This run uses the IHP SG13G2 PDK with a modified .lib file. The gates' delay, capacitance and power values were changed, so the results differ from those of the original IHP SG13G2. The other PDK files (.lef, .gds, wire RC) are unchanged.

[src/rtl/rb_pkg.sv]
// ---------------------------------------------------------------------------
// rb_pkg
// Shared definitions for the result readback block: the readback FSM state
// encoding, the fixed word size in bytes, and the helper that locates the
// result matrix in the CPU data memory.
//
// Optional feature macro used by the importing files: RB_STATS_EN
// ---------------------------------------------------------------------------
package rb_pkg;

    // Result words are always 4 bytes wide; the assembler and the address
    // stepping both rely on this.
    localparam int BYTES_PER_WORD = 4;

    // Readback FSM states. STATS is only reachable when RB_STATS_EN is set.
    typedef enum logic [2:0] {
        IDLE    = 3'd0,
        FETCH   = 3'd1,
        CAPTURE = 3'd2,
        PRESENT = 3'd3,
        STATS   = 3'd4
    } rb_state_t;

    // The CPU program places the M result words directly after the MxN
    // input matrix and the N-element vector, so the first result byte sits
    // at M*N*4 + N*4.
    function automatic int result_base(input int m, input int n);
        return m * n * BYTES_PER_WORD + n * BYTES_PER_WORD;
    endfunction

endpackage

[src/rtl/rb_word_assembler.sv]
// ---------------------------------------------------------------------------
// rb_word_assembler
// Four-byte big-endian shift register. Each enabled shift pushes the new
// byte into the low end, so the first byte shifted in ends up in the most
// significant byte once four shifts have happened.
//
// Ports:
//   clk      in   clock, rising edge
//   reset    in   synchronous active-high reset, clears the word
//   clear    in   synchronous clear before a new word is assembled
//   shift    in   shift byte_in into the low byte
//   byte_in  in   8-bit byte from the data memory
//   word     out  assembled word (8*BYTES_PER_WORD bits)
// ---------------------------------------------------------------------------
module rb_word_assembler
    import rb_pkg::*;
(
    input  logic                          clk,
    input  logic                          reset,
    input  logic                          clear,
    input  logic                          shift,
    input  logic [7:0]                    byte_in,
    output logic [8*BYTES_PER_WORD-1:0]   word
);

    // Shift register holding the word under construction. Reset and clear
    // take priority so a half-built word never leaks into the next one.
    always_ff @(posedge clk) begin
        if (reset || clear) begin
            word <= '0;
        end else if (shift) begin
            word <= {word[8*BYTES_PER_WORD-9:0], byte_in};
        end
    end

endmodule

[src/rtl/result_readback.sv]
// ---------------------------------------------------------------------------
// result_readback
// Post-run reader for the RISC-V CPU's byte-addressed data memory. When the
// CPU's done flag rises, the M big-endian result words starting at
// result_base(M,N) are fetched byte by byte, assembled, and streamed out one
// word per valid/ready transfer. With RB_STATS_EN defined, a final word
// {clock_count, instr_cnt} captured at the trigger follows the results.
//
// Parameters:
//   M       number of matrix rows = number of result words
//   N       number of matrix columns
//   WIDTH   output word width, must be 32
//   ADDR_W  data memory byte-address width
//
// Ports:
//   CLOCK_50     in   system clock, rising edge
//   reset        in   synchronous active-high reset
//   done         in   CPU end-of-program flag (rising edge triggers)
//   clock_count  in   CPU cycle counter
//   instr_cnt    in   CPU retired-instruction counter
//   mem_addr     out  data memory byte read address
//   mem_rd       out  data memory read strobe
//   mem_rdata    in   read byte, valid one cycle after the address
//   out_data     out  assembled output word
//   out_valid    out  out_data is valid
//   out_ready    in   consumer accepts the current word
//   out_last     out  final word of the stream
//   busy         out  high from trigger until the last word is accepted
//
// Optional feature macro: RB_STATS_EN (append the stats snapshot word)
// ---------------------------------------------------------------------------
module result_readback
    import rb_pkg::*;
#(
    parameter int M      = 3,
    parameter int N      = 4,
    parameter int WIDTH  = 32,
    parameter int ADDR_W = 8
) (
    input  logic              CLOCK_50,
    input  logic              reset,
    input  logic              done,
    input  logic [15:0]       clock_count,
    input  logic [15:0]       instr_cnt,
    output logic [ADDR_W-1:0] mem_addr,
    output logic              mem_rd,
    input  logic [7:0]        mem_rdata,
    output logic [WIDTH-1:0]  out_data,
    output logic              out_valid,
    input  logic              out_ready,
    output logic              out_last,
    output logic              busy
);

    localparam int WORD_W = (M > 1) ? $clog2(M) : 1;
    localparam logic [ADDR_W-1:0] BASE_ADDR = ADDR_W'(result_base(M, N));
    localparam logic [WORD_W-1:0] LAST_WORD = WORD_W'(M - 1);

    rb_state_t         state;
    rb_state_t         state_next;
    logic [WORD_W-1:0] word_idx;
    logic [WORD_W-1:0] word_next;
    logic [1:0]        byte_idx;
    logic [1:0]        byte_next;
    logic              done_q;
    logic              rd_q;
    logic              trigger;
    logic              asm_clear;
    logic [31:0]       asm_word;

    // Only a low-to-high done seen while idle starts a readback; done_q
    // resets high so a done already asserted at reset is not an edge.
    assign trigger = (state == IDLE) && done && !done_q;
    assign busy    = (state != IDLE);

    // The memory returns a byte one cycle after its address, so the shift
    // enable is simply the read strobe delayed by one cycle. This makes
    // the fourth byte land during CAPTURE, after mem_rd has dropped.
    rb_word_assembler u_assembler (
        .clk     (CLOCK_50),
        .reset   (reset),
        .clear   (asm_clear),
        .shift   (rd_q),
        .byte_in (mem_rdata),
        .word    (asm_word)
    );

`ifdef RB_STATS_EN
    logic [31:0] stats;

    // Counter snapshot taken on the trigger edge so the stats word reports
    // the counters as they were when the CPU finished, not at readout.
    always_ff @(posedge CLOCK_50) begin
        if (reset) begin
            stats <= '0;
        end else if (trigger) begin
            stats <= {clock_count, instr_cnt};
        end
    end

    // The stats word replaces the assembled word only while in STATS.
    assign out_data = (state == STATS) ? stats : asm_word;
`else
    logic [31:0] unused_counters;

    assign unused_counters = {clock_count, instr_cnt};
    assign out_data        = asm_word;
`endif

    // State, word/byte counters, the done edge detector and the delayed
    // read strobe. A reset anywhere drops straight back to idle, discarding
    // any partially built word.
    always_ff @(posedge CLOCK_50) begin
        if (reset) begin
            state    <= IDLE;
            word_idx <= '0;
            byte_idx <= '0;
            done_q   <= 1'b1;
            rd_q     <= 1'b0;
        end else begin
            state    <= state_next;
            word_idx <= word_next;
            byte_idx <= byte_next;
            done_q   <= done;
            rd_q     <= mem_rd;
        end
    end

    // Next-state and output decode. Outputs come from the state register
    // only, so there is no combinational path from out_ready to out_valid.
    // The address is BASE + 4*word + byte, formed by concatenation and
    // wrapping naturally at ADDR_W bits.
    always_comb begin
        state_next = state;
        word_next  = word_idx;
        byte_next  = byte_idx;
        asm_clear  = 1'b0;
        mem_rd     = 1'b0;
        mem_addr   = '0;
        out_valid  = 1'b0;
        out_last   = 1'b0;

        case (state)
            IDLE: begin
                if (trigger) begin
                    state_next = FETCH;
                    word_next  = '0;
                    byte_next  = '0;
                    asm_clear  = 1'b1;
                end
            end

            FETCH: begin
                mem_rd    = 1'b1;
                mem_addr  = BASE_ADDR + ADDR_W'({word_idx, byte_idx});
                byte_next = byte_idx + 2'd1;
                if (byte_idx == 2'd3) begin
                    state_next = CAPTURE;
                end
            end

            CAPTURE: begin
                state_next = PRESENT;
            end

            PRESENT: begin
                out_valid = 1'b1;
`ifdef RB_STATS_EN
                out_last  = 1'b0;
`else
                out_last  = (word_idx == LAST_WORD);
`endif
                if (out_ready) begin
                    if (word_idx != LAST_WORD) begin
                        word_next  = word_idx + WORD_W'(1);
                        byte_next  = '0;
                        asm_clear  = 1'b1;
                        state_next = FETCH;
                    end else begin
`ifdef RB_STATS_EN
                        state_next = STATS;
`else
                        state_next = IDLE;
`endif
                    end
                end
            end

            STATS: begin
                out_valid = 1'b1;
                out_last  = 1'b1;
                if (out_ready) begin
                    state_next = IDLE;
                end
            end

            default: begin
                state_next = IDLE;
            end
        endcase
    end

endmodule
[config.mk]
export PLATFORM = ihp-sg13g2
export DESIGN_NAME = result_readback
export DESIGN_NICKNAME = d
export VERILOG_FILES = /design/src/rtl/rb_pkg.sv /design/src/rtl/rb_word_assembler.sv /design/src/rtl/result_readback.sv
export SDC_FILE = /design/constraint.sdc
export NUM_CORES = 1
export LEC_CHECK = 0
export BUFFER_PORTS_ARGS = -buffer_cell sg13g2_buf_2
export CORE_UTILIZATION = 44
export DETAILED_ROUTE_END_ITERATION = 10
export LIB_FILES = /design/modified/sg13g2_stdcell_typ_1p20V_25C.lib
export PLACE_DENSITY = 0.77
export SLEW_MARGIN = 5
export SYNTH_ARGS = -nofsm -noshare
export SYNTH_HDL_FRONTEND = slang
export SYNTH_SLANG_ARGS = --single-unit
[constraint.sdc]
create_clock -name CLOCK_50 -period 1.4 [get_ports CLOCK_50]
set_input_delay 0.21 -clock CLOCK_50 [delete_from_list [all_inputs] [get_ports CLOCK_50]]
set_output_delay 0.21 -clock CLOCK_50 [all_outputs]
set_load 0.02 [all_outputs]
[ihp-sg13g2_excerpts/config.mk]
# From ihp-sg13g2/config.mk (excerpt)
# The design's config.mk overrides what is set with ?=.
export DONT_USE_CELLS += \
sg13g2_lgcp_1 \
sg13g2_sighold \
sg13g2_slgcp_1 \
sg13g2_dfrbp_2
export CORE_MARGIN ?= 17.5
export PLACE_DENSITY ?= 0.65
export MIN_ROUTING_LAYER    ?= Metal2
export MAX_ROUTING_LAYER    ?= Metal5
[ihp-sg13g2_excerpts/tech.lef]
# From ihp-sg13g2/lef/sg13g2_tech.lef (excerpt)
LAYER Metal2
  TYPE ROUTING ;
  DIRECTION VERTICAL ;
  PITCH 0.48 ;
  WIDTH 0.20 ;
END Metal2
LAYER Metal3
  TYPE ROUTING ;
  DIRECTION HORIZONTAL ;
  PITCH 0.42 ;
  WIDTH 0.20 ;
END Metal3
LAYER Metal4
  TYPE ROUTING ;
  DIRECTION VERTICAL ;
  PITCH 0.48 ;
  WIDTH 0.20 ;
END Metal4
LAYER Metal5
  TYPE ROUTING ;
  DIRECTION HORIZONTAL ;
  PITCH 0.42 ;
  WIDTH 0.20 ;
END Metal5
# From ihp-sg13g2/lef/sg13g2_stdcell.lef (excerpt)
SITE CoreSite
  CLASS CORE ;
  SIZE 0.48 BY 3.78 ;
END CoreSite
[ihp-sg13g2_excerpts/setRC.tcl]
# From ihp-sg13g2/setRC.tcl (excerpt)
# kohm/um and pF/um, for estimates until the routed wires are extracted.
set_layer_rc -layer Metal2 -resistance 2.53519E-03 -capacitance 1.69121E-04
set_layer_rc -layer Metal3 -resistance 1.54329E-03 -capacitance 1.82832E-04
set_layer_rc -layer Metal4 -resistance 6.31424E-04 -capacitance 1.66454E-04
set_layer_rc -layer Metal5 -resistance 6.84051E-04 -capacitance 8.57431E-05
set_wire_rc -signal -resistance 2.07259E-03 -capacitance 1.73072E-04
set_wire_rc -clock -resistance 2.48603E-03 -capacitance 1.44812E-04
[ihp-sg13g2_excerpts/modified/cells.lib]
/* Modified .lib (not the original IHP SG13G2 values) */
/* Excerpt of the modified library that the flow read. It holds, for a selection of cell families,
   the type with the most instances after synthesis of the first run. Some cells of the worst setup
   path after synthesis of the first run are included. Delay tables are given for some arcs of that
   path, cut to the rows and columns near its slews and loads. Further tables are examples, with
   their first few index points only. Everything else is left out. */
/* /design/modified/sg13g2_stdcell_typ_1p20V_25C.lib (modified) */
library (sg13g2_stdcell_typ_1p20V_25C) {
  delay_model : table_lookup;
  capacitive_load_unit (1,pf);
  leakage_power_unit : "1pW";
  time_unit : "1ns";
  voltage_unit : "1V";
  nom_voltage : 1.2;
  power_lut_template (POWER_7x7ds1) {
    variable_1 : input_transition_time;
    variable_2 : total_output_net_capacitance;
  }
  lu_table_template (TIMING_DELAY_7x7ds1) {
    variable_1 : input_net_transition;
    variable_2 : total_output_net_capacitance;
  }
  power_lut_template (passive_POWER_7x1ds1) {
    variable_1 : input_transition_time;
  }
  cell (sg13g2_a21oi_1) {
    area : 9.072;
    cell_leakage_power : 122.49;
    pin (Y) {
      direction : "output";
      function : "!((A1*A2)+B1)";
      max_capacitance : 0.3;
      timing () {
        related_pin : "A1";
        timing_sense : negative_unate;
        timing_type : combinational;
        cell_rise (TIMING_DELAY_7x7ds1) {
          index_1 ("0.0186, 0.0966");
          index_2 ("0.001, 0.0234");
          values ( \
            "0.0478484, 0.182277", \
            "0.0741008, 0.215385" \
          );
        }
      }
      internal_power () {
        related_pin : "B1";
        rise_power (POWER_7x7ds1) {
          index_1 ("0.0186, 0.0966, 0.174");
          index_2 ("0.001, 0.0234");
          values ( \
            "0.00326307, 0.00391413", \
            "0.00317658, 0.00355201", \
            "0.00340066, 0.00344063" \
          );
        }
      }
    }
    pin (A1) {
      direction : "input";
      capacitance : 0.00397837;
    }
    pin (A2) {
      direction : "input";
      capacitance : 0.00402533;
    }
    pin (B1) {
      direction : "input";
      capacitance : 0.00379934;
    }
  }
  cell (sg13g2_and2_1) {
    area : 9.072;
    cell_leakage_power : 151.371;
    pin (X) {
      direction : "output";
      function : "(A*B)";
      max_capacitance : 0.3;
      timing () {
        related_pin : "A";
        timing_sense : positive_unate;
        timing_type : combinational;
        cell_rise (TIMING_DELAY_7x7ds1) {
          index_1 ("0.0186, 0.0966, 0.174");
          index_2 ("0.001, 0.0234, 0.039");
          values ( \
            "0.0716013, 0.145889, 0.193088", \
            "0.106366, 0.181705, 0.228822", \
            "0.12918, 0.205411, 0.252772" \
          );
        }
      }
    }
    pin (A) {
      direction : "input";
      capacitance : 0.00272054;
    }
    pin (B) {
      direction : "input";
      capacitance : 0.00271365;
    }
  }
  cell (sg13g2_buf_1) {
    area : 7.2576;
    cell_leakage_power : 143.412;
    pin (X) {
      direction : "output";
      function : "A";
      max_capacitance : 0.3;
    }
    pin (A) {
      direction : "input";
      capacitance : 0.00224076;
    }
  }
  cell (sg13g2_buf_16) {
    area : 45.36;
    pin (X) {
      direction : "output";
      function : "A";
      max_capacitance : 4.8;
      timing () {
        related_pin : "A";
        timing_sense : positive_unate;
        timing_type : combinational;
        cell_fall (TIMING_DELAY_7x7ds1) {
          index_1 ("0.0186, 0.0966, 0.174");
          index_2 ("0.001, 0.3744");
          values ( \
            "0.10289, 0.211183", \
            "0.163256, 0.273657", \
            "0.203336, 0.317066" \
          );
        }
      }
    }
    pin (A) {
      direction : "input";
      capacitance : 0.0168794;
    }
  }
  cell (sg13g2_buf_8) {
    area : 23.5872;
    pin (X) {
      direction : "output";
      function : "A";
      max_capacitance : 2.4;
      timing () {
        related_pin : "A";
        timing_sense : positive_unate;
        timing_type : combinational;
        cell_fall (TIMING_DELAY_7x7ds1) {
          index_1 ("0.0966, 0.174, 0.3294");
          index_2 ("0.001, 0.1872");
          values ( \
            "0.163323, 0.27213", \
            "0.203647, 0.315982", \
            "0.261899, 0.382201" \
          );
        }
      }
    }
    pin (A) {
      direction : "input";
      capacitance : 0.00848012;
    }
  }
  cell (sg13g2_dfrbpq_1) {
    area : 48.9888;
    cell_leakage_power : 735.143;
    pin (Q) {
      direction : "output";
      function : "IQ";
      max_capacitance : 0.3;
      timing () {
        related_pin : "CLK";
        timing_sense : non_unate;
        timing_type : rising_edge;
        cell_rise (TIMING_DELAY_7x7ds1) {
          index_1 ("0.0186, 0.0966, 0.174");
          index_2 ("0.001, 0.0234");
          values ( \
            "0.151623, 0.214909", \
            "0.188067, 0.251911", \
            "0.212965, 0.276693" \
          );
        }
      }
    }
    pin (CLK) {
      direction : "input";
      capacitance : 0.00318513;
      internal_power () {
        rise_power (passive_POWER_7x1ds1) {
          index_1 ("0.0186, 0.0966, 0.174");
          values ( \
            "0.0208785, 0.0201483, 0.0201982" \
          );
        }
      }
    }
    pin (D) {
      direction : "input";
      capacitance : 0.00163256;
    }
    pin (RESET_B) {
      direction : "input";
      capacitance : 0.00584966;
    }
    ff (IQ,IQN) {
      clear : "RESET_B'";
      clocked_on : "CLK";
      next_state : "D";
    }
  }
  cell (sg13g2_inv_1) {
    area : 5.4432;
    cell_leakage_power : 91.9847;
    pin (Y) {
      direction : "output";
      function : "!(A)";
      max_capacitance : 0.3;
      timing () {
        related_pin : "A";
        timing_sense : negative_unate;
        timing_type : combinational;
        cell_rise (TIMING_DELAY_7x7ds1) {
          index_1 ("0.0186, 0.0966, 0.174");
          index_2 ("0.001, 0.0234");
          values ( \
            "0.0215929, 0.0891417", \
            "0.0418251, 0.133748", \
            "0.0519323, 0.169082" \
          );
        }
      }
    }
    pin (A) {
      direction : "input";
      capacitance : 0.00278143;
    }
  }
  cell (sg13g2_nand2_1) {
    area : 7.2576;
    cell_leakage_power : 71.4961;
    pin (Y) {
      direction : "output";
      function : "!(A*B)";
      max_capacitance : 0.3;
    }
    pin (A) {
      direction : "input";
      capacitance : 0.00282821;
    }
    pin (B) {
      direction : "input";
      capacitance : 0.00291856;
    }
  }
  cell (sg13g2_nand2b_2) {
    area : 14.5152;
    pin (Y) {
      direction : "output";
      function : "!(!A_N*B)";
      max_capacitance : 0.6;
      timing () {
        related_pin : "A_N";
        timing_sense : positive_unate;
        timing_type : combinational;
        cell_rise (TIMING_DELAY_7x7ds1) {
          index_1 ("0.0966, 0.174");
          index_2 ("0.001, 0.0468");
          values ( \
            "0.174922, 0.287323", \
            "0.218325, 0.332572" \
          );
        }
      }
    }
    pin (A_N) {
      direction : "input";
      capacitance : 0.00215569;
    }
    pin (B) {
      direction : "input";
      capacitance : 0.00550335;
    }
  }
  cell (sg13g2_nand3_1) {
    area : 9.072;
    pin (Y) {
      direction : "output";
      function : "!(A*B*C)";
      max_capacitance : 0.3;
      timing () {
        related_pin : "C";
        timing_sense : negative_unate;
        timing_type : combinational;
        cell_fall (TIMING_DELAY_7x7ds1) {
          index_1 ("0.0186, 0.0966");
          index_2 ("0.001, 0.0234, 0.039");
          values ( \
            "0.0931563, 0.313796, 0.465272", \
            "0.135115, 0.364734, 0.517021" \
          );
        }
      }
    }
    pin (A) {
      direction : "input";
      capacitance : 0.00282217;
    }
    pin (B) {
      direction : "input";
      capacitance : 0.0029493;
    }
    pin (C) {
      direction : "input";
      capacitance : 0.00291959;
    }
  }
  cell (sg13g2_nor2_1) {
    area : 7.2576;
    pin (Y) {
      direction : "output";
      function : "!(A+B)";
      max_capacitance : 0.3;
      timing () {
        related_pin : "A";
        timing_sense : negative_unate;
        timing_type : combinational;
        cell_rise (TIMING_DELAY_7x7ds1) {
          index_1 ("0.0186, 0.0966, 0.174");
          index_2 ("0.001, 0.0234, 0.039");
          values ( \
            "0.0633413, 0.261105, 0.396671", \
            "0.099072, 0.3081, 0.444123", \
            "0.118487, 0.349106, 0.486863" \
          );
        }
      }
    }
    pin (A) {
      direction : "input";
      capacitance : 0.00349678;
    }
    pin (B) {
      direction : "input";
      capacitance : 0.00335692;
    }
  }
  cell (sg13g2_nor2b_1) {
    area : 9.072;
    cell_leakage_power : 118.535;
    pin (Y) {
      direction : "output";
      function : "!(A+!B_N)";
      max_capacitance : 0.3;
      internal_power () {
        related_pin : "B_N";
        rise_power (POWER_7x7ds1) {
          index_1 ("0.0186, 0.0966, 0.174");
          index_2 ("0.001, 0.0234, 0.039");
          values ( \
            "0.00532632, 0.0055305, 0.00551592", \
            "0.0052047, 0.00546605, 0.00558041", \
            "0.00516399, 0.00540404, 0.00541237" \
          );
        }
      }
    }
    pin (A) {
      direction : "input";
      capacitance : 0.003362;
    }
    pin (B_N) {
      direction : "input";
      capacitance : 0.00260582;
    }
  }
  cell (sg13g2_o21ai_1) {
    area : 9.072;
    cell_leakage_power : 107.644;
    pin (Y) {
      direction : "output";
      function : "!((A1+A2)*B1)";
      max_capacitance : 0.3;
      timing () {
        related_pin : "A1";
        timing_sense : negative_unate;
        timing_type : combinational;
        cell_rise (TIMING_DELAY_7x7ds1) {
          index_1 ("0.0186, 0.0966");
          index_2 ("0.001, 0.0234");
          values ( \
            "0.0648363, 0.216918", \
            "0.0924879, 0.248351" \
          );
        }
      }
    }
    pin (A1) {
      direction : "input";
      capacitance : 0.00343898;
    }
    pin (A2) {
      direction : "input";
      capacitance : 0.00340741;
    }
    pin (B1) {
      direction : "input";
      capacitance : 0.00327382;
    }
  }
  cell (sg13g2_or2_2) {
    area : 10.8864;
    pin (X) {
      direction : "output";
      function : "(A+B)";
      max_capacitance : 0.6;
      timing () {
        related_pin : "A";
        timing_sense : positive_unate;
        timing_type : combinational;
        cell_rise (TIMING_DELAY_7x7ds1) {
          index_1 ("0.0186, 0.0966");
          index_2 ("0.001, 0.0468");
          values ( \
            "0.109187, 0.226627", \
            "0.17732, 0.29602" \
          );
        }
      }
    }
    pin (A) {
      direction : "input";
      capacitance : 0.00289819;
    }
    pin (B) {
      direction : "input";
      capacitance : 0.00269468;
    }
  }
  cell (sg13g2_or3_1) {
    area : 12.7008;
    cell_leakage_power : 185.323;
    pin (X) {
      direction : "output";
      function : "(A+B+C)";
      max_capacitance : 0.3;
    }
    pin (A) {
      direction : "input";
      capacitance : 0.00306119;
    }
    pin (B) {
      direction : "input";
      capacitance : 0.0029826;
    }
    pin (C) {
      direction : "input";
      capacitance : 0.00283563;
    }
  }
  cell (sg13g2_tiehi) {
    area : 7.2576;
    cell_leakage_power : 66.776;
    pin (L_HI) {
      direction : "output";
      function : "1";
    }
  }
}
(results with the modified .lib)
Word-level counts from Yosys, hierarchy flattened:

Index checks and enable logic that the tools add are counted.

* output and inout bits: 44
* register bits: 41
* input port bits: 44
* word-level logic and storage cells: 54

* reduce and logical (&&, ||, !) cells: 12
* $add $sub $neg: 3
* mux-type cells: 21
* eq/ne operators: 12

Operators with widths (count)
* 3-bit one-hot mux with 5 select lines: 1
* 3-bit two-way mux: 4
* 2-bit != test (second input constant): 6
* 4-bit AND reduction: 3
* 2-bit two-way mux: 5
* 7-bit by 4-bit adder with 8-bit output (first input constant): 1
* 8-bit two-way mux: 1
* 3-bit by 2-bit equality test with 1-bit output (second input constant): 2
* 1-bit two-way mux: 6
* 2-bit one-hot mux with 3 select lines: 1
* 3-bit nonzero test: 2
* 2-bit by 1-bit adder with 2-bit output (second input constant): 2
* 2-bit equality test (second input constant): 2
* 1-bit one-hot mux with 2 select lines: 2
* 2-bit one-hot mux with 2 select lines: 1
* 3-bit by 1-bit equality test with 1-bit output (second input constant): 1
* 3-bit equality test (second input constant): 1
* 3-bit logical NOT: 1
* 1-bit logical AND: 2
* 2-bit nonzero test: 1
* 2-bit OR reduction: 1
* 1-bit logical NOT: 1
* 1-bit logical OR: 1

Longest topological paths before layout:

Gate-level depths: netlist of the first run.

* depth in word-level cells: 6
* gate-level depth with buffers: 7
* gate-level depth less buffers: 5

By module:

Synthesis of the first run repeated with hierarchy kept, for this count alone.

* cell total of the unflattened synthesis: 202
* area total of the unflattened synthesis: 3750.3 µm²

By module, submodules not included
* rb_word_assembler: cells an instance 141, instances 1, seq. area each 1567.6 µm², area each 2857.7 µm²
* result_readback: cells an instance 61, instances 1, seq. area each 391.9 µm², area each 892.6 µm²

Least setup slack after synthesis of the first run:

OpenSTA, ideal clock, no wires.

* path kind: flip-flop to flip-flop
* from: register state[1]
* to: register u_assembler.word[0]
* period minus slack after synthesis: 1.482 ns
* data required time: 1.272 ns
* arrival time: 1.354 ns
* buffers on the path: 3
* cell stages (with the launch flop): 8
* library setup time: 0.128 ns
* slack: -0.082 ns
* cells stage by stage: dfrbpq_1 > buf_8 > or2_2 > nand2b_2 > nand3_1 > buf_8 > buf_16 > nor2_1

* word-level cells in the longest chain between the ends: 6

Ends and longest elaborated chain
* from (decl): RTL line result_readback.sv:59 `rb_state_t state;`
* from (signal assigned): RTL line result_readback.sv:121 `state <= state_next;`
* 3-bit logical NOT: RTL line result_readback.sv:73, result_readback.sv:143
* 1-bit logical AND (2 in a row): RTL line result_readback.sv:73 `assign trigger = (state == IDLE) && done && !done_q;`
* 1-bit two-way mux: RTL line result_readback.sv:145 `if (trigger) begin`
* 1-bit one-hot mux with 2 select lines (*): RTL line result_readback.sv:143 `case (state)`
* 1-bit logical OR (*): RTL line rb_word_assembler.sv:29 `if (reset || clear) begin`
* to (signal assigned): RTL line rb_word_assembler.sv:32 `word <= {word[8*BYTES_PER_WORD-9:0], byte_in};`
* to (decl): RTL line rb_word_assembler.sv:23 `output logic [8*BYTES_PER_WORD-1:0] word`

Mark *: on every way between the ends. The rest lies on a longest branch, timed or not.
A chain may end at the register's enable or synchronous reset.

Worst setup path in the final report of the first run:

* from: register state[0]
* to: output port mem_addr[1]

* word-level cells in the longest chain between the ends: 2

Ends and longest elaborated chain
* 3-bit by 1-bit equality test with 1-bit output: RTL line result_readback.sv:143
* 8-bit two-way mux: RTL line result_readback.sv:143
* to (decl): RTL line result_readback.sv:45 `output logic [ADDR_W-1:0] mem_addr,`

Every way passes these cells.

Cells and area after synthesis of the first run, for the excerpt's cell types:

Instances and area
* dfrbpq_1: count 40, total area 1959.6 µm²
* a21oi_1: count 38, total area 344.7 µm²
* nor2b_1: count 35, total area 317.5 µm²
* nor2_1: count 33, total area 239.5 µm²
* nand2_1: count 8, total area 58.1 µm²
* buf_1: count 7, total area 50.8 µm²
* and2_1: count 4, total area 36.3 µm²
* nand3_1: count 4, total area 36.3 µm²
* o21ai_1: count 4, total area 36.3 µm²
* buf_16: count 3, total area 136.1 µm²
* buf_8: count 3, total area 70.8 µm²
* inv_1: count 3, total area 16.3 µm²
* or3_1: count 2, total area 25.4 µm²
* nand2b_2: count 1, total area 14.5 µm²
* or2_2: count 1, total area 10.9 µm²
* tiehi: count 1, total area 7.3 µm²
* other types (10): count 13, total area 147.0 µm²
* all cells: count 200, total area 3507.2 µm²

Slew, load and delay along the worst setup path after synthesis of the first run:

OpenSTA, ideal clock, no wires.

* path kind: flip-flop to flip-flop
* launch clock arrival: 0.0000 ns

Arc by arc
* dfrbpq_1: pins CLK->Q, transitions rise->rise, slew at the input 0.0000 ns, fanout 1, load 0.0086 pF, arc delay 0.1644 ns
* buf_8: pins A->X, transitions rise->rise, slew at the input 0.0450 ns, fanout 10, load 0.0350 pF, arc delay 0.1337 ns
* or2_2: pins A->X, transitions rise->rise, slew at the input 0.0520 ns, fanout 3, load 0.0257 pF, arc delay 0.2020 ns
* nand2b_2: pins A_N->Y, transitions rise->rise, slew at the input 0.1070 ns, fanout 3, load 0.0091 pF, arc delay 0.2008 ns
* nand3_1: pins C->Y, transitions rise->fall, slew at the input 0.0640 ns, fanout 1, load 0.0083 pF, arc delay 0.1916 ns
* buf_8: pins A->X, transitions fall->fall, slew at the input 0.1576 ns, fanout 6, load 0.0604 pF, arc delay 0.2307 ns
* buf_16: pins A->X, transitions fall->fall, slew at the input 0.0694 ns, fanout 10, load 0.0353 pF, arc delay 0.1522 ns
* nor2_1: pins A->Y, transitions fall->rise, slew at the input 0.0395 ns, fanout 1, load 0.0016 pF, arc delay 0.0785 ns

* arrival time: 1.3540 ns
* data required time: 1.2722 ns
* slack: -0.0817 ns

(results with the modified .lib)
==> run_results.csv, run 1 <==
group,metric,value,unit
run_status,result_of_the_run,"finished with violations",
run_status,violated_checks,"setup timing",
clocking,tritoncts.num_buffers,9,
placement,post-dp-hpwl,4.90,mm
sta,final_period_minus_worst_setup_slack,1.62,ns
synthesis,synth-seq-cells,40,
synthesis,ys_warn_count,1,
floorplan,chip_width,124,µm
global_routing,grt.overflow.total,0,
hold_path,min_path_type,"input pin to flop",
cells_and_area,filler_cell_count,420,
worst_setup_path,r2r_setup_slack,-0.15,ns
sta,timing.final.setup_violations,41,
cells_and_area,finish.cell_count_without_fillers,326,
global_routing,grt_util_all_layers,0.0592,
power,combinational_share_of_power,0.078,
sta,fanout_violations,0,
floorplan,initial_utilization,0.454,
worst_setup_path,worstSetupStartpointType,"flop",
sta,setup_slack_of_the_critical_path_after_layout,-0.219,ns
power,switching_share,0.107,
placement,globalplace.congestion,0.498,
global_routing,number_of_global_route_vias_before_repair,1637,
worst_setup_path,timing.critical_path.required,1.19,ns
power,internal-power,0.00339,W
flow_run,cap_viol_max_count,0,
drt,drt_wl_total,6.39,mm
global_routing,grt_pass1_wl,9.96,mm
synthesis,post_synth_instance_area,0.00351,mm²
power,switchingPower,0.000408,W
sta,rsz0062_at_grt,"yes",
clocking,ctsRootBufferMaster,"buf_4",
floorplan,die_footprint,0.0154,mm²
global_routing,grt_max_degree,9,
clocking,cts_hold_buf,0,
cells_and_area,area.growth.synth_to_final,38.4,%
floorplan,die-height,124,µm
floorplan,tapcell_count,0,
cells_and_area,design.final.nets,372,
drt,drt_iter0_markers,60,
placement,dpl_worst_slack,-0.130,ns
clocking,h_tree_level_count,3,
sta,clock_skew,0.00507,ns
clocking,clock_input_transition_at_the_sequential_cells_of_the_worst_setup_and_hold_paths,0.07,ns
drt,drtPass1Iterations,5,
sta,final_number_of_max_transition_violations,0,
floorplan,core_region_area,0.00772,mm²
drt,drc,0,
worst_setup_path,endpoint_kind,"primary output",
drt,detail_route.wl_per_cell,19.6,µm
sta,slew-limit-headroom,0.882,
drt,route.vias.total,1541,
placement,port_buffers,52,
floorplan,floorplan.rows,23,
worst_setup_path,data_arrival_at_the_endpoint_of_the_critical_path,1.41,ns
synthesis,yosys.cell_types.count,26,
power,power_per_cell_area,783,mW/mm²
drt,vias_per_cell,4.73,
clocking,total_clock_sinks,40,
synthesis,synth_area_per_cell,17.5,µm²
sta,period_share,1.16,
worst_setup_path,reg2reg_from,"state[0]$_SDFFE_PP0P_",
cells_and_area,diodes,0,
power,power.ir.vdd_worst,0.00361,V
sta,worst-slew-pin-transition,0.295,ns
power,clock_power_share,0.143,
hold_path,worstHoldStart,"reset",
sta,timing.fmax,618,MHz
clocking,clock_latency,0.40,ns
global_routing,antenna_violations_before_repair,0,
worst_setup_path,path_class,"flop to primary output",
power,power_leakage,245,nW
worst_setup_path,critical_path.max_fanout,4,
synthesis,synth_cells,200,
power,power.sequential.fraction,0.779,
floorplan,pin_count,88,
cells_and_area,drive_above_1_share,0.374,
sta,final_hold_viol_count,0,
clocking,ctsLongestPathBuffers,2,
worst_setup_path,worstSetupStartpoint,"state[0]$_SDFFE_PP0P_",
synthesis,synth.yosys.seq_area_share,0.559,
drt,route.antenna.remaining_nets,0,
placement,post-place-cells,307,
clocking,tritoncts,"built",
## per-stage QoR
step	hold slack [ns]	util	instance area [µm²]	TNS, ns	total power, W
CTS	0.0530	0.621	4790	-4.03	0.00380
global route	0.0474	0.629	4850	-8.88	0.00388
finish	0.0672	0.629	4850	-5.41	0.00380
detailed placement	0.317	0.572	4420	-1.84	0.00326
global placement	0.315	0.572	4420	-1.29	0.00326
floorplan	0.263	-	3910	-1.44	0.00320
## cell usage in the layout (no fill, tap or decap)
cell type  netlist  layout
a21o_1           1       1
a21oi_1         38      38
and2_1           4       4
and3_1           1       1
buf_1            7      22
buf_16           3       4
buf_2            1      57
buf_4            0       9
buf_8            3      10
dfrbpq_1        40      36
dfrbpq_2         0       4
inv_1            3       3
nand2_1          8       6
nand2_2          0       2
nand2b_1         1       1
nand2b_2         1       1
nand3_1          4       4
nand3b_1         1       1
nor2_2           0      33
nor2b_1         35      35
nor2b_2          1       1
nor3_1           1       1
o21ai_1          4       4
or2_1            2       2
or2_2            1       1
or3_1            2       2
tiehi            1      40
tielo            1       3
## critical path, cell delays in order (launching register included)
cell      delay [ns]
dfrbpq_2        0.21
buf_8           0.12
nor2b_2         0.22
buf_2           0.21
and2_1          0.12
buf_8           0.13
## final timing paths
kind,to,cells after the start
worst min register to register,byte_idx[0]$_SDFFE_PP0P_,1
worst max-delay path,mem_addr[1],5
worst min-delay path,rd_q$_SDFF_PP0_,3
worst max register to register,u_assembler.word[4]$_SDFFE_PP0P_,7
## power by group through the flow
stage               Clock (W)  Combinational, W  Sequential (W)
global placement            0          0.000234         0.00302
detailed placement          0          0.000238         0.00302
finish               0.000542          0.000297         0.00296
floorplan                   0          0.000176         0.00302
global route         0.000608          0.000319         0.00296
CTS                  0.000565          0.000278         0.00296
## per-layer routing
metal	wire length [µm]	vias to the layer above	global-route usage
Metal5	0	-	0
Metal4	42	0	0
Metal2	3630	644	0.158
Metal1	-	886	-
Metal3	2720	11	0.0883
## flip-flops by register name, summed over array words and instances, names as in the netlist
register          flops
word_idx              2
byte_idx              2
state                 2
done_q                1
u_assembler.word     32
rd_q                  1
## cell families (layout without fill, tap and decap cells)
group	after synthesis	count (layout)	synth area share
flip-flops	40	40	0.559
buffers and inverters	20	105	0.0931
other	2	43	0.00414
AND/OR/NAND/NOR	95	95	0.232
AO/OA/AOI/OAI	43	43	0.112
## cell type report
| cell class | instances | area [µm²] | share of cell area |
|---|---|---|---|
| sequential | 40 | 1970 | 0.405 |
| multi-input combinational | 138 | 1330 | 0.275 |
| timing repair buffer | 93 | 1090 | 0.225 |
| tie | 43 | 312 | 0.0643 |
| clock buffer | 9 | 131 | 0.0269 |
| inverter | 3 | 16.3 | 0.00336 |
## timing repair
action / 4_1_cts / 5_1_grt
setup buffers: 8 / 2
pin swaps: 3 / 3
setup endpoints to repair: 36 / 42
gates resized for setup: 22 / 8
## cell usage after synthesis, drive strengths merged
| cell | n | share of area |
|---|---|---|
| dlygate4sd2 | 3 | 0.012 |
| tiehi | 1 | 0.0021 |
| nand2 | 8 | 0.017 |
| nor2b | 36 | 0.094 |
| o21ai | 4 | 0.010 |
| a21oi | 38 | 0.098 |
| dfrbpq | 40 | 0.56 |
| nand2b | 2 | 0.0067 |
| nand3b | 1 | 0.0036 |
| and3 | 1 | 0.0036 |
| a21o | 1 | 0.0036 |
| and2 | 4 | 0.010 |
| or3 | 2 | 0.0072 |
| nor2 | 33 | 0.068 |
| inv | 3 | 0.0047 |
| nor3 | 1 | 0.0026 |
| buf | 14 | 0.076 |
| nand3 | 4 | 0.010 |
| tielo | 1 | 0.0021 |
| or2 | 3 | 0.0083 |
Power figures use the tool's default switching activity.
==> run 2, diff against run 1 <==
--- a/config.mk
+++ b/config.mk
@@ -6,10 +6,12 @@
 export NUM_CORES = 1
 export LEC_CHECK = 0
 export BUFFER_PORTS_ARGS = -buffer_cell sg13g2_buf_2
-export CORE_UTILIZATION = 44
+export CORE_MARGIN = 30
+export CORE_UTILIZATION = 45
+export CTS_BUF_LIST = sg13g2_buf_4
 export DETAILED_ROUTE_END_ITERATION = 10
 export LIB_FILES = /design/modified/sg13g2_stdcell_typ_1p20V_25C.lib
-export PLACE_DENSITY = 0.77
+export PLACE_DENSITY = 0.79
 export SLEW_MARGIN = 5
 export SYNTH_ARGS = -nofsm -noshare
 export SYNTH_HDL_FRONTEND = slang
(results with the modified .lib)
==> run 2 against run 1 <==
- the run still ends with setup timing unresolved
- clock-buffer cell count did not move
- fmax rose by 0.70%
- critical endpoint is now mem_addr[2]
- sequential share of layout area fell by 0.79 points
==> run_results.csv, run 2 (synthesized netlist as in run 1, its figures left out) <==
group,metric,value,unit
run_status,result_of_the_run,"finished with violations",
run_status,violated_checks,"setup timing",
placement,dpl_worst_slack,-0.0307,ns
sta,setup_slack_of_the_critical_path_after_layout,-0.207,ns
worst_setup_path,reg2reg_from,"state[1]$_SDFFE_PP0P_",
floorplan,floorplan.rows,23,
cells_and_area,postLayoutCellArea,0.00495,mm²
global_routing,number_of_global_route_vias_before_repair,1679,
clocking,ctsRootBufferMaster,"buf_4",
hold_path,min_path_cells,4,
clocking,tritoncts.num_buffers,9,
power,power_per_cell_area,774,mW/mm²
cells_and_area,diodes,0,
drt,detail_route.wl_per_cell,22.0,µm
drt,metal3WireLength,2.98,mm
worst_setup_path,data_arrival_at_the_endpoint_of_the_critical_path,1.40,ns
flow_run,cap_viol_max_count,0,
floorplan,tapcell_count,0,
clocking,tritoncts,"built",
sta,final_hold_viol_count,0,
worst_setup_path,timing.critical_path.required,1.19,ns
worst_setup_path,worst_path_most_repeated_cell,"buf_8",
power,switching_share,0.111,
clocking,clock_latency,0.39,ns
sta,worst-slew-pin-transition,0.263,ns
clocking,h_tree_level_count,3,
floorplan,chip_width,148,µm
floorplan,die_footprint,0.0220,mm²
drt,vias_per_cell,4.81,
worst_setup_path,cpPeakStageDelay,0.22,ns
worst_setup_path,category_of_cells_accounting_for_the_largest_share_of_critical_path_delay,"buffers and inverters",
sta,final_number_of_max_transition_violations,0,
clocking,total_clock_sinks,40,
floorplan,initial_utilization,0.459,
sta,period_share,1.15,
placement,globalplace.congestion,0.502,
worst_setup_path,path_class,"flop to primary output",
cells_and_area,design.final.nets,375,
floorplan,pin_count,88,
hold_path,worstHoldStart,"reset",
hold_path,min_path_type,"input pin to flop",
drt,drtPass1Iterations,4,
clocking,clock_input_transition_at_the_sequential_cells_of_the_worst_setup_and_hold_paths,0.07,ns
worst_setup_path,timing.critical_path.slowest_stage_cell,"buf_8",
power,power.ir.vdd_worst,0.00432,V
clocking,cts_hold_buf,0,
cells_and_area,final_cell_mix,"buf_2, tiehi, a21oi_1",
power,power_leakage,241,nW
global_routing,grt_util_all_layers,0.0462,
global_routing,antenna_violations_before_repair,0,
cells_and_area,layout.cells.most_common,"buf_2",
drt,drc,0,
worst_setup_path,cp_num_cells,5,
placement,post-dp-hpwl,5.53,mm
sta,clock_skew,0.00872,ns
worst_setup_path,cp.buffers_inverters,3,
worst_setup_path,worstSetupStartpointType,"flop",
cells_and_area,max_flop_register,"u_assembler.word",
sta,final_period_minus_worst_setup_slack,1.61,ns
floorplan,die-height,148,µm
cells_and_area,finish.utilization,0.648,
power,combinational_share_of_power,0.081,
drt,metal4WireLength,23,µm
sta,slew-limit-headroom,0.895,
global_routing,grt_pass1_wl,11.1,mm
placement,port_buffers,52,
drt,drt_wl_total,7.23,mm
sta,fanout_violations,0,
floorplan,core_region_area,0.00764,mm²
hold_path,end_of_the_worst_hold_path,"byte_idx[0]$_SDFFE_PP0P_",
cells_and_area,area.growth.synth_to_final,41.0,%
global_routing,grt.overflow.total,0,
worst_setup_path,reg2regPathDepth,7,
cells_and_area,largest_register_ff_count,32,
cells_and_area,filler_cell_count,390,
sta,fin_hold_ws,0.0868,ns
sta,timing.final.setup_violations,41,
worst_setup_path,critical_path.cell_chain,"buf_8 -> nor2b_2 -> buf_8 -> and2_1 -> buf_8",
sta,timing.fmax,622,MHz
cells_and_area,drive_above_1_share,0.374,
placement,postPlaceCellArea,0.00443,mm²
drt,drt_iter0_markers,95,
sta,rsz0062_at_grt,"yes",
drt,route.vias.total,1581,
power,power.sequential.fraction,0.774,
worst_setup_path,endpoint_kind,"primary output",
power,switchingPower,0.000425,W
power,clock_power_share,0.145,
worst_setup_path,rr_endpoint,"u_assembler.word[9]$_SDFFE_PP0P_",
drt,route.antenna.remaining_nets,0,
worst_setup_path,critical_path.max_fanout,4,
worst_setup_path,r2r_setup_slack,-0.11,ns
drt,route.layer.metal2.wl,4.23,mm
power,internal-power,0.00340,W
clocking,ctsLongestPathBuffers,2,
global_routing,grt_max_degree,9,
run 2: worst max-delay path by stage:
stage                                from  slack (ns)                           endpoint
floorplan           state[0]$_SDFFE_PP0P_       -0.05           byte_idx[1]$_SDFFE_PP0P_
global placement    state[0]$_SDFFE_PP0P_       -0.05  u_assembler.word[10]$_SDFFE_PP0P_
detailed placement  state[0]$_SDFFE_PP0P_       -0.03   u_assembler.word[6]$_SDFFE_PP0P_
CTS                 state[1]$_SDFFE_PP0P_       -0.16                        mem_addr[2]
global route        state[1]$_SDFFE_PP0P_       -0.27                        mem_addr[2]
finish              state[1]$_SDFFE_PP0P_       -0.21                        mem_addr[2]
run 2: layout make-up:
type                    count  area (µm²)  share of cell area
repair buffers             96        1190               0.241
flip-flops and latches     40        1970               0.397
multi-input cells         138        1330               0.268
inverters                   3        20.0             0.00404
tie cells                  43         312              0.0631
clock buffers               9         131              0.0264
run 2: metal layers:
metal,GRT usage,share of wire
Metal5,0,0
Metal4,0,0.0032
Metal3,0.0700,0.41
Metal2,0.120,0.59
run 2: what timing repair did:
action                     in CTS  in global routing
gates resized for setup        22                  8
gates cloned                    0                  0
setup buffers                  15                  3
pin swaps                       5                  3
setup endpoints to repair      27                 46
hold endpoints to repair        0                  0
run 2: power groups by stage:
stage                     combinational (W)  sequential (W)  clock (W)
after detailed placement           0.000244         0.00302          0
after floorplan                    0.000176         0.00302          0
after global placement             0.000240         0.00302          0
after global routing               0.000335         0.00296   0.000614
after CTS                          0.000295         0.00296   0.000569
final                              0.000310         0.00296   0.000555
run 2: metrics by stage:
step	total power (W)	cells	setup TNS, ns
after global placement	0.00326	305	-0.224
final	0.00383	329	-4.36
after CTS	0.00383	329	-2.67
after global routing	0.00391	329	-8.65
after floorplan	0.00320	241	-1.44
after detailed placement	0.00327	305	-0.139
run 2: worst min-delay path: stages:
cell and delay (ns):
buf_2 0.09, inv_1 0.06, o21ai_1 0.05, a21oi_1 0.03
==> run 3, diff against run 2 <==
--- a/config.mk
+++ b/config.mk
@@ -7,7 +7,7 @@
 export LEC_CHECK = 0
 export BUFFER_PORTS_ARGS = -buffer_cell sg13g2_buf_2
 export CORE_MARGIN = 30
-export CORE_UTILIZATION = 45
+export CORE_UTILIZATION = 46
 export CTS_BUF_LIST = sg13g2_buf_4
 export DETAILED_ROUTE_END_ITERATION = 10
 export LIB_FILES = /design/modified/sg13g2_stdcell_typ_1p20V_25C.lib
@@ -15,4 +15,5 @@
 export SLEW_MARGIN = 5
 export SYNTH_ARGS = -nofsm -noshare
 export SYNTH_HDL_FRONTEND = slang
+export SYNTH_HIERARCHICAL = 1
 export SYNTH_SLANG_ARGS = --single-unit
(results with the modified .lib)
==> run 3 against run 2 <==
- the flow still finishes with violations (setup timing)
- clock power fell by 3%
- clock-buffer cell count did not move
- design area rose by 0.22%
- combinational power fell by 38%
- area after synthesis rose by 6.9%
==> run_results.csv, run 3 <==
group,metric,value,unit
drt,route.vias.total,1567,
clocking,h_tree_level_count,3,
worst_setup_path,path_class,"flop to primary output",
synthesis,synth-seq-cells,40,
synthesis,synth.yosys.seq_area_share,0.523,
drt,route.antenna.remaining_nets,0,
drt,drt_iter0_markers,140,
floorplan,initial_utilization,0.481,
worst_setup_path,worstSetupStartpoint,"state[1]$_SDFFE_PP0P_",
global_routing,grt.overflow.total,0,
sta,slew-limit-headroom,0.895,
worst_setup_path,reg2reg_from,"state[0]$_SDFFE_PP0P_",
sta,period_share,1.09,
drt,route.layer.metal2.wl,4.07,mm
worst_setup_path,critical_path.max_fanout,8,
worst_setup_path,endpoint_kind,"primary output",
placement,port_buffers,52,
cells_and_area,area.growth.synth_to_final,32.2,%
worst_setup_path,timing.critical_path.required,1.19,ns
cells_and_area,multi_input_comb_area,0.00138,mm²
sta,final_period_minus_worst_setup_slack,1.52,ns
power,power_leakage,249,nW
cells_and_area,finish.utilization,0.635,
sta,worst-slew-pin-transition,0.263,ns
cells_and_area,design.final.nets,378,
sta,final_hold_viol_count,0,
sta,fanout_violations,0,
power,switchingPower,0.000338,W
worst_setup_path,reg2regPathDepth,7,
floorplan,core_region_area,0.00780,mm²
floorplan,die-height,150,µm
synthesis,post_synth_and_or_nand_nor_area_fraction,0.218,
global_routing,grt_util_all_layers,0.0429,
power,power.sequential.fraction,0.800,
cells_and_area,largest_register_ff_count,32,
clocking,tritoncts,"built",
run_status,result_of_the_run,"finished with violations",
clocking,total_clock_sinks,40,
drt,drc,0,
floorplan,pin_count,88,
cells_and_area,diodes,0,
cells_and_area,drive_above_1_share,0.340,
worst_setup_path,crit_end,"mem_addr[6]",
synthesis,post_synth_instance_area,0.00375,mm²
clocking,clock_latency,0.39,ns
synthesis,ys.flop_type,"dfrbpq_1",
worst_setup_path,data_arrival_at_the_endpoint_of_the_critical_path,1.31,ns
cells_and_area,filler_cell_count,407,
drt,metal3WireLength,2.87,mm
synthesis,ys_warn_count,4,
floorplan,floorplan.rows,23,
floorplan,tapcell_count,0,
sta,clock_skew,0.00558,ns
sta,timing.fmax,658,MHz
hold_path,min_path_type,"input pin to flop",
synthesis,netlist_top_cells_count,"dfrbpq_1, nand2b_1, nand2_1, a21oi_2, a21oi_1",
sta,totalNegativeSetupSlack,-1.07,ns
global_routing,grt_max_degree,9,
power,power_per_cell_area,736,mW/mm²
drt,vias_per_cell,4.72,
drt,metal4WireLength,111,µm
power,clock_power_share,0.147,
clocking,ctsLongestPathBuffers,2,
synthesis,synth.area.top_cells,"dfrbpq_1, a21oi_2, nand2b_1, nand2_1, buf_8",
placement,globalplace.congestion,0.505,
sta,timing.final.setup_violations,40,
synthesis,post_synth_mux_area_share,0,
cells_and_area,final_cell_mix,"buf_2, tiehi, dfrbpq_1",
clocking,ctsRootBufferMaster,"buf_4",
synthesis,post-synth-top-area-cell,"dfrbpq_1",
global_routing,grt_pass1_wl,10.2,mm
drt,detail_route.wl_per_cell,21.2,µm
floorplan,die_footprint,0.0226,mm²
global_routing,number_of_global_route_vias_before_repair,1588,
clocking,clock_input_transition_at_the_sequential_cells_of_the_worst_setup_and_hold_paths,0.07,ns
synthesis,synth_cells,202,
cells_and_area,max_flop_register,"u_assembler/word",
synthesis,post_synthesis_compound_gate_area_fraction,0.148,
cells_and_area,layout.cells.most_common,"buf_2",
synthesis,fraction_of_synthesized_cell_area_in_xor_and_xnor_cells,0,
sta,rsz0062_at_grt,"yes",
worst_setup_path,r2r_setup_slack,-0.02,ns
synthesis,yosys.cell_types.count,26,
power,power.ir.vdd_worst,0.00670,V
synthesis,yosysMostFrequentCell,"dfrbpq_1",
power,internal-power,0.00331,W
flow_run,cap_viol_max_count,0,
power,switching_share,0.0927,
synthesis,synth_area_per_cell,18.6,µm²
drt,drtPass1Iterations,4,
placement,post-dp-hpwl,5.51,mm
sta,final_number_of_max_transition_violations,0,
synthesis,synth_top_area_share,0.523,
global_routing,antenna_violations_before_repair,0,
synthesis,main_combinational_cell_family_by_area_after_synthesis,"simple AND/OR/NAND/NOR gates",
run_status,violated_checks,"setup timing",
power,combinational_share_of_power,0.052,
cells_and_area,register_area,0.00196,mm²
floorplan,chip_width,150,µm
drt,drt_wl_total,7.05,mm
worst_setup_path,rr_endpoint,"u_assembler/word[29]$_SDFFE_PP0P_",
hold_path,min_path_cells,3,
worst_setup_path,worstSetupStartpointType,"flop",
clocking,tritoncts.num_buffers,9,
sta,setup_slack_of_the_critical_path_after_layout,-0.120,ns
## run 3: changes by cell type in the layout (fill, tap and decap cells not counted), moves of 2 or more
cell,before,now
a21oi_1,38,8
a21oi_2,0,30
buf_1,23,32
buf_2,54,50
buf_8,15,12
nand2_1,6,35
nand2b_1,1,36
nand3_1,4,6
nor2_2,31,0
nor2b_1,35,2
## run 3: worst min path at each step
stage / endpoint / slack [ns] / from
after floorplan: byte_idx[0]$_SDFFE_PP0P_ / 0.26 / reset
final: u_assembler/word[0]$_SDFFE_PP0P_ / 0.07 / mem_rdata[0]
after detailed placement: u_assembler/word[31]$_SDFFE_PP0P_ / 0.33 / u_assembler/word[31]$_SDFFE_PP0P_
after CTS: u_assembler/word[4]$_SDFFE_PP0P_ / 0.05 / mem_rdata[4]
after global placement: u_assembler/word[29]$_SDFFE_PP0P_ / 0.32 / u_assembler/word[29]$_SDFFE_PP0P_
after global routing: u_assembler/word[0]$_SDFFE_PP0P_ / 0.03 / mem_rdata[0]
## run 3: final cells by class
class / count / share of cell area
repair buffers: 98 / 0.232
tie cells: 43 / 0.0630
inverters: 4 / 0.00512
clock buffers: 9 / 0.0264
multi-input cells: 138 / 0.277
flip-flops and latches: 40 / 0.396
## run 3: stage by stage
step	hold WS, ns	cells	total power (W)	instance area, µm²	worst slack [ns]
final	0.0737	332	0.00365	4960	-0.120
after global routing	0.0300	332	0.00371	4960	-0.234
after CTS	0.0503	328	0.00364	4830	-0.123
after detailed placement	0.330	307	0.00313	4500	-0.143
after global placement	0.322	307	0.00313	4500	-0.131
after floorplan	0.263	242	0.00311	4040	-0.0224
## run 3: power groups by stage
stage,registers [W],logic [W],clock network [W]
6_report,0.00292,0.000191,0.000537
5_1_grt,0.00291,0.000204,0.000594
4_1_cts,0.00291,0.000168,0.000558
3_5_place_dp,0.00298,0.000157,0
3_3_place_gp,0.00298,0.000155,0
2_1_floorplan,0.00298,0.000129,0
## run 3: per-layer routing
metal   global-route usage  share of wire  vias to the layer above
Metal5                   0        0.00057                        -
Metal4             0.00103          0.016                        2
Metal3              0.0646           0.41                       28
Metal2               0.111           0.58                      631
Metal1                   -              -                      906
## run 3: cells by family after synthesis
group,count (synthesis)
and+or+nand+nor,95
AOI/OAI and AO/OA,43
DFF,40
buffers and inverters,21
other,3
## run 3: what timing repair did
action	4_1_cts	5_1_grt
pin swaps	3	9
hold buffers	0	0
endpoints found under the hold margin	0	0
gates resized for setup	11	12
endpoints found under the setup margin	25	42
setup buffers	12	5
## run 3: critical path, stage by stage, from the launching register on
cell,delay (ns)
dfrbpq_2,0.21
buf_8,0.13
nor2b_2,0.20
buf_1,0.23
buf_8,0.16
